[config.mk]
export PLATFORM = ihp-sg13g2
export DESIGN_NAME = wb_cmd_master
export DESIGN_NICKNAME = d
export VERILOG_FILES = /design/src/rtl/wbm_pkg.sv /design/src/rtl/wbm_timeout_ctr.sv /design/src/rtl/wb_cmd_master.sv
export SDC_FILE = /design/constraint.sdc
export NUM_CORES = 1
export LEC_CHECK = 0
export BUFFER_PORTS_ARGS = -buffer_cell sg13g2_buf_1
export CAP_MARGIN = 20
export CORE_MARGIN = 20
export CORE_UTILIZATION = 40
export DETAILED_ROUTE_END_ITERATION = 7
export PLACE_DENSITY = 0.68
export SETUP_SLACK_MARGIN = 0.02
export SLEW_MARGIN = 15
export SYNTH_ARGS = -nofsm -noshare
export SYNTH_HDL_FRONTEND = slang
export SYNTH_HIERARCHICAL = 1
export SYNTH_SLANG_ARGS = --single-unit
[constraint.sdc]
create_clock -name clk_i -period 1.85 [get_ports clk_i]
set_input_delay 0.37 -clock clk_i [delete_from_list [all_inputs] [get_ports clk_i]]
set_output_delay 0.37 -clock clk_i [all_outputs]
set_load 0.01 [all_outputs]
[src/rtl/wbm_pkg.sv]
// Shared encodings for the Wishbone command master: FSM states, response codes
// and command-byte field positions.
package wbm_pkg;

  typedef enum logic [1:0] {
    ST_IDLE     = 2'd0,
    ST_GET_DATA = 2'd1,
    ST_BUS      = 2'd2,
    ST_RESP     = 2'd3
  } wbm_state_e;

  localparam logic [7:0] RSP_WR_OK   = 8'h06;
  localparam logic [7:0] RSP_TIMEOUT = 8'h15;
  localparam int         CMD_WE_BIT  = 7;

endpackage

[src/rtl/wbm_timeout_ctr.sv]
// Bus-cycle watchdog: down-counter reloaded while idle, terminal count flags expiry.
// Only instantiated when WBM_TIMEOUT_EN is defined.
module wbm_timeout_ctr #(
  parameter int unsigned TIMEOUT = 255
) (
  input  logic clk_i,
  input  logic rst_i,
  input  logic load,
  input  logic enable,
  output logic expired
);

  // Holds TIMEOUT-1 so that expiry lands on the TIMEOUT-th enabled cycle.
  localparam int unsigned CW = (TIMEOUT < 2) ? 1 : $clog2(TIMEOUT);

  logic [CW-1:0] cnt_q, cnt_d;

  always_comb begin
    cnt_d = cnt_q;
    if (load) begin
      cnt_d = CW'(TIMEOUT - 1);
    end else if (enable && (cnt_q != '0)) begin
      cnt_d = cnt_q - 1'b1;
    end
  end

  always_ff @(posedge clk_i or posedge rst_i) begin
    if (rst_i) begin
      cnt_q <= CW'(TIMEOUT - 1);
    end else begin
      cnt_q <= cnt_d;
    end
  end

  assign expired = (cnt_q == '0);

endmodule

[src/rtl/wb_cmd_master.sv]
// Byte-stream command channel to single Wishbone read/write transfers, one response
// byte per command. Define WBM_TIMEOUT_EN to abort unacknowledged bus cycles.
//
// state    | meaning
// IDLE     | waiting for command byte 0 (we/addr)
// GET_DATA | write: waiting for the data byte
// BUS      | Wishbone cycle; strobe held off while a stale ack is still high
// RESP     | response byte presented until taken
module wb_cmd_master
  import wbm_pkg::*;
#(
  parameter int ADR_W   = 4,
  parameter int DAT_W   = 8,
  parameter int TIMEOUT = 255
) (
  input  logic             clk_i,
  input  logic             rst_i,
  input  logic [DAT_W-1:0] cmd_data,
  input  logic             cmd_valid,
  output logic             cmd_ready,
  output logic [DAT_W-1:0] rsp_data,
  output logic             rsp_valid,
  input  logic             rsp_ready,
  output logic [ADR_W-1:0] adr_o,
  output logic [DAT_W-1:0] dat_o,
  input  logic [DAT_W-1:0] dat_i,
  output logic             we_o,
  output logic             stb_o,
  output logic             cyc_o,
  input  logic             ack_i,
  output logic             busy
);

  wbm_state_e       state_q, state_d;
  logic             cmd_ready_q, cmd_ready_d;
  logic             rsp_valid_q, rsp_valid_d;
  logic [DAT_W-1:0] rsp_data_q, rsp_data_d;
  logic [ADR_W-1:0] adr_q, adr_d;
  logic [DAT_W-1:0] dat_q, dat_d;
  logic             we_q, we_d;
  logic             stb_q, stb_d;
  logic             busy_q, busy_d;
  logic             timed_out;
  logic             unused_cmd_bits;

  assign unused_cmd_bits = ^cmd_data[CMD_WE_BIT-1:ADR_W];

`ifdef WBM_TIMEOUT_EN
  logic tmo_expired;

  wbm_timeout_ctr #(.TIMEOUT(TIMEOUT)) u_timeout_ctr (
    .clk_i   (clk_i),
    .rst_i   (rst_i),
    .load    (!stb_q),
    .enable  (stb_q),
    .expired (tmo_expired)
  );

  assign timed_out = stb_q & tmo_expired;
`else
  logic unused_timeout;

  assign unused_timeout = (TIMEOUT == 0);
  assign timed_out      = 1'b0;
`endif

  always_comb begin
    state_d     = state_q;
    rsp_valid_d = rsp_valid_q;
    rsp_data_d  = rsp_data_q;
    adr_d       = adr_q;
    dat_d       = dat_q;
    we_d        = we_q;
    stb_d       = stb_q;

    unique case (state_q)
      ST_IDLE: begin
        if (cmd_valid && cmd_ready_q) begin
          we_d  = cmd_data[CMD_WE_BIT];
          adr_d = cmd_data[ADR_W-1:0];
          if (cmd_data[CMD_WE_BIT]) begin
            state_d = ST_GET_DATA;
          end else begin
            state_d = ST_BUS;
            stb_d   = !ack_i;
          end
        end
      end
      ST_GET_DATA: begin
        if (cmd_valid && cmd_ready_q) begin
          dat_d   = cmd_data;
          state_d = ST_BUS;
          stb_d   = !ack_i;
        end
      end
      ST_BUS: begin
        if (!stb_q) begin
          stb_d = !ack_i;
        end else if (ack_i) begin
          // ack wins over a same-cycle timeout
          stb_d       = 1'b0;
          rsp_data_d  = we_q ? DAT_W'(RSP_WR_OK) : dat_i;
          rsp_valid_d = 1'b1;
          state_d     = ST_RESP;
        end else if (timed_out) begin
          stb_d       = 1'b0;
          rsp_data_d  = DAT_W'(RSP_TIMEOUT);
          rsp_valid_d = 1'b1;
          state_d     = ST_RESP;
        end
      end
      ST_RESP: begin
        if (rsp_ready) begin
          rsp_valid_d = 1'b0;
          state_d     = ST_IDLE;
        end
      end
      default: state_d = ST_IDLE;
    endcase

    cmd_ready_d = (state_d == ST_IDLE) || (state_d == ST_GET_DATA);
    busy_d      = (state_d != ST_IDLE);
  end

  always_ff @(posedge clk_i or posedge rst_i) begin
    if (rst_i) begin
      state_q     <= ST_IDLE;
      cmd_ready_q <= 1'b0;
      rsp_valid_q <= 1'b0;
      rsp_data_q  <= '0;
      adr_q       <= '0;
      dat_q       <= '0;
      we_q        <= 1'b0;
      stb_q       <= 1'b0;
      busy_q      <= 1'b0;
    end else begin
      state_q     <= state_d;
      cmd_ready_q <= cmd_ready_d;
      rsp_valid_q <= rsp_valid_d;
      rsp_data_q  <= rsp_data_d;
      adr_q       <= adr_d;
      dat_q       <= dat_d;
      we_q        <= we_d;
      stb_q       <= stb_d;
      busy_q      <= busy_d;
    end
  end

  assign cmd_ready = cmd_ready_q;
  assign rsp_valid = rsp_valid_q;
  assign rsp_data  = rsp_data_q;
  assign adr_o     = adr_q;
  assign dat_o     = dat_q;
  assign we_o      = we_q;
  assign stb_o     = stb_q;
  assign cyc_o     = stb_q;
  assign busy      = busy_q;

endmodule
# --- After elaboration in Yosys (flattened, before gate mapping) ---
# Index checks and enable logic that the tools add are counted.
op_classes:
  eq_ne: 10
  n_mux: 19
  n_reduce_logical: 13
op_table:
  columns: ["operator", "n"]
  rows:
  - ["$mux W8", 2]
  - ["$mux W2", 6]
  - ["$ne A2 B2 Y1 const B", 6]
  - ["$mux W1", 8]
  - ["$pmux W2 S4", 1]
  - ["$reduce_and A4 Y1", 2]
  - ["$eq A2 B1 Y1 const B", 2]
  - ["$eq A2 B2 Y1 const B", 2]
  - ["$logic_not A2 Y1", 2]
  - ["$reduce_and A2 Y1", 2]
  - ["$reduce_bool A2 Y1", 2]
  - ["$pmux W1 S3", 1]
  - ["$reduce_and A3 Y1", 1]
  - ["$reduce_bool A3 Y1", 1]
  - ["$pmux W1 S2", 1]
  - ["$logic_and A1 B1 Y1", 1]
  - ["$logic_not A1 Y1", 1]
  - ["$logic_or A1 B1 Y1", 1]
word_totals:
  ff_bits: 27
  in_bits: 21
  out_inout_bits: 26
  wordCells: 51

# --- Longest topological paths before layout ---
# Gate-level depths: netlist of the first run.
depth:
  depth_word: 5
  depth_mapped: 6
  depth_no_buf: 4

# --- Worst setup path after synthesis of the first run ---
# Ideal clock, no wire load.
synth_timing:
  kind: "input -> register"
  startpoint: "in cmd_valid"
  endpoint: "reg dat_q[0], in the netlist dat_o[0]"
  setup_ns: 0.122
  t_arrival_ns: 0.926
  required_ns: 1.728
  setup_slack_ns: 0.802
  stages: 3
  n_path_buf: 0
  path_cell_list: "nand3b_1 -> nor2_2 -> mux2_1"
synth_between:
  elab_chain_cells: 2
synth_lines:
  columns: ["item", "line", "source"]
  rows:
  - ["start, declared", "wb_cmd_master.sv:19", "input logic cmd_valid,"]
  - ["$logic_and A1 B1 Y1", "wb_cmd_master.sv:90", "if (cmd_valid && cmd_ready_q) begin"]
  - ["$reduce_and A2 Y1 (no source line)", null, null]
  - ["end signal, assigned", "wb_cmd_master.sv:142", "dat_q <= dat_d;"]
  - ["end, declared", "wb_cmd_master.sv:39", "logic [DAT_W-1:0] dat_q, dat_d;"]
# No other way between the ends.
# A chain may end at the register's enable or synchronous reset.

# --- Final worst setup path of the first run ---
layout_timing:
  startpoint: "reg state_q[1]"
  endpoint: "reg dat_q[4], in the netlist dat_o[4]"
layout_between:
  elab_chain_cells: 2
layout_lines:
  columns: ["item", "line", "source"]
  rows:
  - ["start, declared", "wb_cmd_master.sv:34", "wbm_state_e state_q, state_d;"]
  - ["start signal, assigned", "wb_cmd_master.sv:137", "state_q <= state_d;"]
  - ["$eq A2 B1 Y1", "wb_cmd_master.sv:76", "unique case (state_q)"]
  - ["$reduce_and A2 Y1 (no source line)", null, null]
# No other way between the ends.

==> metrics, run 1 <==
clock skew 0.00289 ns; DR pass1 iterations 4; critical path required time 1.93 ns; share of layout cells above drive strength 1 5.48%; IO Pins 47; GRT Residual Overflow 0; vias per cell 5.50; Final nets 168; CTS root buf buf_4; CP endpoint kind register; unrepaired setup endpoints after global routing no; Site Rows 18; Die Area 0.0126 sq mm; Syn Std Cell Area 0.00208 sq mm; setup TNS 0 ns; post-synthesis sequential area ratio 63.7%; max-fanout violation count 0; Synth Warn # 3; minimum clock period 1.18 ns; Die H 112 microns; CTS tree done; vias in the first global route 908; leakage power 159 nW; Initial Util 42.7%; I/O Buffers 46; Worst Hold Class register to register; Pwr Total 2.04 mW; Power Density 818 mW/mm^2; global-route wire length before repair 6470 microns; setup slack after layout 0.670 ns; Routed WL 4110 microns; GR Util All Layers 4.88%; post-synthesis area per instance 23.1 sq um; maximum number of pins on one net before global-route repair 9; core box area 0.00487 sq mm; via count 803; Tap Cells 0; Mapped Cells 90; most frequent cells after synthesis dfrbpq_1 (27), mux2_1 (19), inv_1 (7), nor2b_1 (7); 1st-iter DRT viols 28; DP HPWL 3340 microns; CTS Sinks 27; WL Metal3 1550 microns; clock tree buffer depth 2; VDD IR max 3900 uV; post-DR wirelength/cell 28.1 microns; ranking of synthesized cells by area dfrbpq_1 (64%), mux2_1 (17%), nor2b_1 (3.1%), a21oi_1 (2.2%), o21ai_1 (2.2%); predominant post-synthesis flop cell dfrbpq_1; worst rel slew slack 89.6%; Syn Nets 111; Die Wd 112 microns; final setup vio count 0; clock latency on the worst-skew pair 0.19 ns; Hold Violations, Final 0; detailed-route DRC error count 0; fin. max-slew vios 0; hold buffers post-CTS 0; Synth area leader dfrbpq_1; CP Launch Type register; final period utilization 63.8%; initial antenna violation count 0; register bit total from synthesis 27; Layout fillers 281; antenna-violating nets left 0; Layout area overhead 20.3%; Ant. Diodes 0; synth unique cells 21; top cell type's share of synthesized area 63.7%; register-to-register setup slack 0.67 ns; Metal4 WL 41 microns; # Post-CTS Setup Buffers 0; gpl congestion 0.521; fmax 847 MHz; critical path fanouts, max 8; CTS buffer count 5; worst-margin pin slew 0.262 ns; Metal2 WL 2520 microns; post-CTS resize count 0; status finished, final reports clean; htree depth 2; clk slew on worst S/H paths 0.05 ns; Setup CP Type register to register; top-count cell post-synth dfrbpq_1; Place WS 0.612 ns; Arr. time, crit path 1.26 ns; max-cap viol count 0
metrics by stage:
| stage | utilization (%) | std cells | cell area (sq um) | hold slack [ns] |
|---|---|---|---|---|
| final | 51.4 | 146 | 2500 | 0.304 |
| after floorplan | - | 90 | 2080 | 0.302 |
| after detailed placement | 49.8 | 140 | 2420 | 0.288 |
| after global routing | 51.4 | 146 | 2500 | 0.324 |
| after CTS | 51.4 | 146 | 2500 | 0.304 |
| after global placement | 49.8 | 140 | 2420 | 0.288 |
path summary, 6_finish.rpt:
| path | to | cells after the start | start |
|---|---|---|---|
| max | dat_o[4] | 4 | state_q[1] |
| min | rsp_data[1] | 2 | rsp_data[1] |
| max reg2reg | dat_o[4] | 4 | state_q[1] |
| min reg2reg | rsp_data[1] | 2 | rsp_data[1] |
| max in group asynchronous | adr_o[1] | 4 | rst_i |
| min in group asynchronous | adr_o[0] | 2 | rst_i |
cells in the final DEF, fill, tap and decap left out, types with 2 or more instances in the layout:
cell	n
buf_1	54
nand2_1	3
inv_1	8
o21ai_1	5
or3_1	2
nor2_2	2
mux2_1	19
dfrbpq_1	27
nor2b_1	7
a21oi_1	5
buf_4	5
metal layers:
layer | global-route usage [%] | vias up | part of all wire (%)
Metal1 | - | 440 | -
Metal2 | 13.4 | 355 | 61
Metal3 | 6.84 | 8 | 38
Metal4 | 0.234 | 0 | 1.0
Metal5 | 0 | - | 0
worst max-delay path, cell delays in order, from the launching register on:
cell	delay, ns
dfrbpq_1	0.19
buf_1	0.13
nand3b_1	0.24
nor2_2	0.28
mux2_1	0.22
cell type report:
type / instances / area (sq um) / area share [%]
flip-flops and latches: 27 / 1320 / 52.9
multi-input cells: 52 / 670 / 26.8
repair buffers: 54 / 392 / 15.7
clock buffers: 5 / 72.6 / 2.90
inverters: 7 / 38.1 / 1.52
clock inverters: 1 / 5.44 / 0.218
registers in the layout, indices dropped and copies added (netlist names):
| register | flops |
|---|---|
| dat_o | 8 |
| rsp_data | 8 |
| cmd_ready | 1 |
| cyc_o | 1 |
| state_q | 2 |
| busy | 1 |
| we_o | 1 |
| rsp_valid | 1 |
| adr_o | 4 |
kinds of logic (layout without fill, tap and decap cells):
logic type | after synthesis | count (layout) | share of synthesized area, %
simple gates | 20 | 20 | 9.43
flops | 27 | 27 | 63.7
compound gates | 13 | 13 | 6.20
mux | 19 | 19 | 16.6
buf+inv | 11 | 67 | 4.10
power breakdown:
part | switching (mW) | total [mW] | internal (mW)
Clock | 0.118 | 0.220 | 0.102
Combinational | 0.283 | 0.555 | 0.272
Sequential | 0.0945 | 1.27 | 1.18
Total | 0.495 | 2.04 | 1.55
(Power assumes the default switching activity.)
==> inputs of run 2 (changes only) <==
--- a/config.mk
+++ b/config.mk
@@ -5,12 +5,13 @@
 export SDC_FILE = /design/constraint.sdc
 export NUM_CORES = 1
 export LEC_CHECK = 0
+export ABC_AREA = 1
 export BUFFER_PORTS_ARGS = -buffer_cell sg13g2_buf_1
 export CAP_MARGIN = 20
 export CORE_MARGIN = 20
 export CORE_UTILIZATION = 40
 export DETAILED_ROUTE_END_ITERATION = 7
-export PLACE_DENSITY = 0.68
+export PLACE_DENSITY = 0.67
 export SETUP_SLACK_MARGIN = 0.02
 export SLEW_MARGIN = 15
 export SYNTH_ARGS = -nofsm -noshare
==> constraint.sdc (replaced) <==
create_clock -name clk_i -period 1.2 [get_ports clk_i]
set_input_delay 0.24 -clock clk_i [delete_from_list [all_inputs] [get_ports clk_i]]
set_output_delay 0.24 -clock clk_i [all_outputs]
set_load 0.01 [all_outputs]
==> metrics, run 2 <==
Die Area 0.0126 sq mm (+0.51%); setup slack after layout 0.168 ns (-0.502 ns); post-DR wirelength/cell 23.9 microns (-15%); Worst Hold Class input port to register; clk slew on worst S/H paths 0.05 ns (about the same); Synth area leader dfrbpq_1; minimum clock period 1.03 ns (-0.148 ns); htree depth 2 (unchanged); DR pass1 iterations 4 (unchanged); Routed WL 3970 microns (-3.4%); Layout area overhead 19.9%; CTS Sinks 27 (unchanged); via count 882 (+9.8%); vias per cell 5.31 (-3.4%); leakage power 159 nW (about the same); gpl congestion 0.482 (-7.4%); GR Util All Layers 4.75% (-0.14 points); fmax 969 MHz (+14%); predominant post-synthesis flop cell dfrbpq_1; Power Density 1220 mW/mm^2 (+50%); most frequent cells in the layout buf_1 (53), dfrbpq_1 (27), inv_1 (19); CTS tree done; max-cap viol count 0 (unchanged); initial antenna violation count 0 (unchanged); maximum number of pins on one net before global-route repair 9 (unchanged); Synth Warn # 3 (unchanged); VDD IR max 8180 uV (+110%); post-CTS resize count 0 (unchanged); detailed-route DRC error count 0 (unchanged); Hold Violations, Final 0 (unchanged); register bit total from synthesis 27 (unchanged); final period utilization 86.0% (+22 points); antenna-violating nets left 0 (unchanged); Arr. time, crit path 1.11 ns (-0.15 ns); vias in the first global route 907 (-0.11%); clock skew 0.00363 ns (+0.000735 ns); setup TNS 0 ns (unchanged); Syn Nets 131 (+18%); fin. max-slew vios 0 (unchanged); Tap Cells 0 (unchanged); # Post-CTS Setup Buffers 0 (unchanged); commonest non-fill, non-tap cell in the layout buf_1; worst rel slew slack 91.0% (+1.5 points); Syn Std Cell Area 0.00209 sq mm (+0.79%); clock tree buffer depth 2 (unchanged); top-count cell post-synth dfrbpq_1; GRT Residual Overflow 0 (unchanged); 1st-iter DRT viols 35 (+25%); hold buffers post-CTS 0 (unchanged); core box area 0.00490 sq mm (+0.67%); DP HPWL 3270 microns (-2.2%); top cell type's share of synthesized area 63.2% (-0.50 points); post-synthesis area per instance 19.0 sq um (-18%); critical path required time 1.28 ns (-0.65 ns); status finished, final reports clean; final setup vio count 0 (unchanged); CTS buffer count 5 (unchanged); Site Rows 18 (unchanged); max-fanout violation count 0 (unchanged); global-route wire length before repair 6150 microns (-5.0%); ranking of synthesized cells by area dfrbpq_1 (63%), mux2_1 (7.8%), o21ai_1 (5.6%), inv_1 (4.7%), nand3_1 (4.3%); Initial Util 42.7% (+0.049 points); post-synthesis sequential area ratio 63.2% (-0.50 points); clock latency on the worst-skew pair 0.19 ns (about the same); synth unique cells 19 (-9.5%); most frequent cells after synthesis dfrbpq_1 (27), inv_1 (18), o21ai_1 (13); Die Wd 112 microns (+0.25%); Place WS 0.183 ns (-0.429 ns); CTS root buf buf_4; Ant. Diodes 0 (unchanged); worst-margin pin slew 0.225 ns (-0.0366 ns); Die H 112 microns (+0.25%); Mapped Cells 110 (+22%); Final nets 188 (+12%); share of layout cells above drive strength 1 6.63% (+1.1 points); final core occ 51.3% (-0.12 points); I/O Buffers 46 (unchanged); critical path fanouts, max 8 (unchanged); CP endpoint kind register; Setup CP Type register to register; CP Launch Type register; unrepaired setup endpoints after global routing no; IO Pins 47 (unchanged)
[run 2: cell types whose count changed after synthesis, sizes merged, moves of 3 or more]
cell,before,now
nor2b,7,1
nand3,1,10
nor2,3,8
a21oi,5,2
o21ai,5,13
mux2,19,9
inv,7,20
nand2,3,11
[run 2: stage by stage]
step	cells	instance area [sq um]	hold WS (ns)	total power [mW]
finish	166	2510	0.210	3.07
CTS	166	2510	0.201	3.11
global placement	160	2430	0.278	2.75
floorplan	110	2090	0.293	2.43
detailed placement	160	2430	0.279	2.78
global route	166	2510	0.201	3.26
[run 2: logic make-up (layout without fill, tap and decap cells)]
logic type             count (synthesis)  in the layout  share of synthesized area (%)
AOI/OAI and AO/OA                     16             16                           7.11
buffers and inverters                 23             79                           7.71
DFF                                   27             27                           63.2
muxes                                  9              9                           7.80
and+or+nand+nor                       35             35                           14.2
[run 2: area by class of cell]
type                       instances  area (sq um)
clock buffer                       5          72.6
clock inverter                     1          5.44
fill                             286          2390
inverter                          20           116
multi-input combinational         60           610
sequential                        27          1320
timing repair buffer              53           385
[run 2: layer usage]
metal | global-route usage [%] | part of all wire [%] | wire length (microns)
Metal2 | 13.1 | 60 | 2370
Metal3 | 6.78 | 40 | 1590
Metal4 | 0 | 0.28 | 11
Metal5 | 0 | 0 | 0
[run 2: worst max-delay path, stage by stage, from the launching register on]
cell,delay [ns]
dfrbpq_1,0.25
inv_1,0.07
nor2_1,0.11
nand2_1,0.12
buf_1,0.19
mux2_1,0.18
[run 2: where the power goes]
group	internal, mW	switching [mW]	total (mW)
sequential	1.79	0.148	1.94
clock	0.157	0.180	0.337
combinational	0.354	0.442	0.796
[run 2: final timing paths]
path	start	endpoint	slack, ns	depth (start not counted)
max reg2reg	state_q[0]	dat_o[5]	0.17	5
max in group asynchronous	rst_i	adr_o[2]	0.57	3
min reg2reg	dat_o[0]	dat_o[0]	0.30	2
min	dat_i[6]	rsp_data[6]	0.21	3
max	state_q[0]	dat_o[5]	0.17	5
min in group asynchronous	rst_i	dat_o[1]	0.33	2
==> inputs of run 3 (changes only) <==
--- a/config.mk
+++ b/config.mk
@@ -5,13 +5,12 @@
 export SDC_FILE = /design/constraint.sdc
 export NUM_CORES = 1
 export LEC_CHECK = 0
-export ABC_AREA = 1
 export BUFFER_PORTS_ARGS = -buffer_cell sg13g2_buf_1
 export CAP_MARGIN = 20
 export CORE_MARGIN = 20
-export CORE_UTILIZATION = 40
+export CORE_UTILIZATION = 49
 export DETAILED_ROUTE_END_ITERATION = 7
-export PLACE_DENSITY = 0.67
+export PLACE_DENSITY = 0.8
 export SETUP_SLACK_MARGIN = 0.02
 export SLEW_MARGIN = 15
 export SYNTH_ARGS = -nofsm -noshare
==> metrics, run 3 (synthesized netlist as in run 1, its figures left out) <==
clock tree buffer depth 2 (unchanged); VDD IR max 4750 uV (-42%); Die H 105 microns (-6.4%); minimum clock period 1.06 ns (+0.0298 ns); Power Density 1240 mW/mm^2 (+1.5%); GR Util Metal3 8.70% (+1.9 points); critical path required time 1.30 ns (+0.02 ns); max-cap viol count 0 (unchanged); GR Util All Layers 5.39% (+0.64 points); antenna-violating nets left 0 (unchanged); fin. max-slew vios 0 (unchanged); Inst Count DP 138 (-14%); CTS Sinks 27 (unchanged); critical path fanouts, max 8 (unchanged); core box area 0.00392 sq mm (-20%); Setup crit end dat_o[1]; Worst Hold Class input port to register; hold buffers post-CTS 0 (unchanged); clock skew 0.00366 ns (+0.0000351 ns); max-fanout violation count 0 (unchanged); final period utilization 88.5% (+2.5 points); Hold Slack 0.214 ns (+0.00392 ns); gpl congestion 0.516 (+7.0%); CTS buffer count 5 (unchanged); share of layout cells above drive strength 1 6.25% (-0.38 points); Die Wd 105 microns (-6.4%); maximum number of pins on one net before global-route repair 9 (unchanged); 1st-iter DRT viols 40 (+14%); clk slew on worst S/H paths 0.07 ns (+0.02 ns); fmax 942 MHz (-2.8%); I/O Buffers 46 (unchanged); reg2reg path depth 3 (-2); htree depth 2 (unchanged); Die Area 0.0110 sq mm (-12%); leakage power 104 nW (-35%); global-route wire length before repair 6160 microns (+0.24%); via count 814 (-7.7%); Setup CP Type register to register; post-CTS resize count 0 (unchanged); reg-to-reg critical path endpoint dat_o[1]; Metal2 Usage GRT 13.5% (+0.44 points); Ant. Diodes 0 (unchanged); CTS root buf buf_2; commonest non-fill, non-tap cell in the layout buf_1; IO Pins 47 (unchanged); setup TNS 0 ns (unchanged); detailed-route DRC error count 0 (unchanged); unrepaired setup endpoints after global routing no; CP Launch Type register; most frequent cells in the layout buf_1 (51), dfrbpq_1 (27), mux2_1 (19); post-DR wirelength/cell 27.8 microns (+16%); vias per cell 5.65 (+6.4%); worst rel slew slack 89.9% (-1.1 points); CTS tree done; GRT Metal4 Usage 0% (unchanged); Arr. time, crit path 1.16 ns (+0.05 ns); Routed WL 4010 microns (+0.96%); status finished, final reports clean; worst-margin pin slew 0.252 ns (+0.0271 ns); clock latency on the worst-skew pair 0.21 ns (+0.02 ns); CP endpoint kind register; Worst Setup SP state_q[1]; final std cells w/o fill 144 (-13%); Most Crowded Layer GR Metal2; DP HPWL 3280 microns (+0.45%); DR pass1 iterations 4 (unchanged); Initial Util 53.0% (+10 points); Hold Violations, Final 0 (unchanged); Site Rows 16 (-2); register-to-register setup slack 0.14 ns (-0.03 ns); # Post-CTS Setup Buffers 0 (unchanged); placed inst area 0.00242 sq mm (-0.37%); Layout area overhead 19.1%; Tap Cells 0 (unchanged); vias in the first global route 907 (unchanged); design area 0.00247 sq mm (-1.4%); GRT Residual Overflow 0 (unchanged); Final nets 166 (-12%); initial antenna violation count 0 (unchanged); final setup vio count 0 (unchanged); Reg2Reg Launch Point state_q[1]; final core occ 63.1% (+12 points)
run 3: cell types whose count changed in the layout (fill, tap and decap cells not counted), moves of 4 or more:
cell,delta
nor2_1,-4
nand3_1,-9
inv_1,-11
buf_2,+5
mux2_1,+10
nor2b_1,+6
nand2_1,-7
o21ai_1,-8
buf_4,-5
run 3: power breakdown:
part	switching, mW	internal [mW]
Clock	0.175	0.0864
Sequential	0.171	1.80
Combinational	0.406	0.431
Total	0.752	2.32
run 3: worst min-delay path by stage:
stage | startpoint | end | slack (ns) | cells after the start
6_report | cmd_data[6] | dat_o[6] | 0.21 | 2
5_1_grt | cmd_data[6] | dat_o[6] | 0.18 | 2
3_5_place_dp | rsp_data[2] | rsp_data[2] | 0.29 | 2
4_1_cts | cmd_data[6] | dat_o[6] | 0.20 | 2
3_3_place_gp | rsp_data[2] | rsp_data[2] | 0.29 | 2
2_1_floorplan | rsp_data[1] | rsp_data[1] | 0.30 | 2
run 3: through the flow:
stage / worst slack (ns) / total power, mW
2_1_floorplan: 0.247 / 2.51
3_3_place_gp: 0.153 / 2.82
3_5_place_dp: 0.0907 / 2.86
4_1_cts: 0.133 / 3.11
5_1_grt: 0.0751 / 3.24
6_report: 0.138 / 3.07
run 3: layout make-up:
cell class,instances,area [sq um]
clock buffers,5,45.4
clock inverters,1,5.44
fillers,196,1440
inverters,7,38.1
multi-input cells,52,670
flip-flops and latches,27,1320
repair buffers,52,394
run 3: critical path: stages (launching register included):
cell      delay (ns)
dfrbpq_1        0.24
nand3b_1        0.24
nor2_2          0.26
mux2_1          0.21
run 3: routing by layer:
layer / routed length, microns / share of wire [%]
Metal5: 0 / 0
Metal4: 57 / 1.4
Metal3: 1960 / 49
Metal2: 1990 / 50
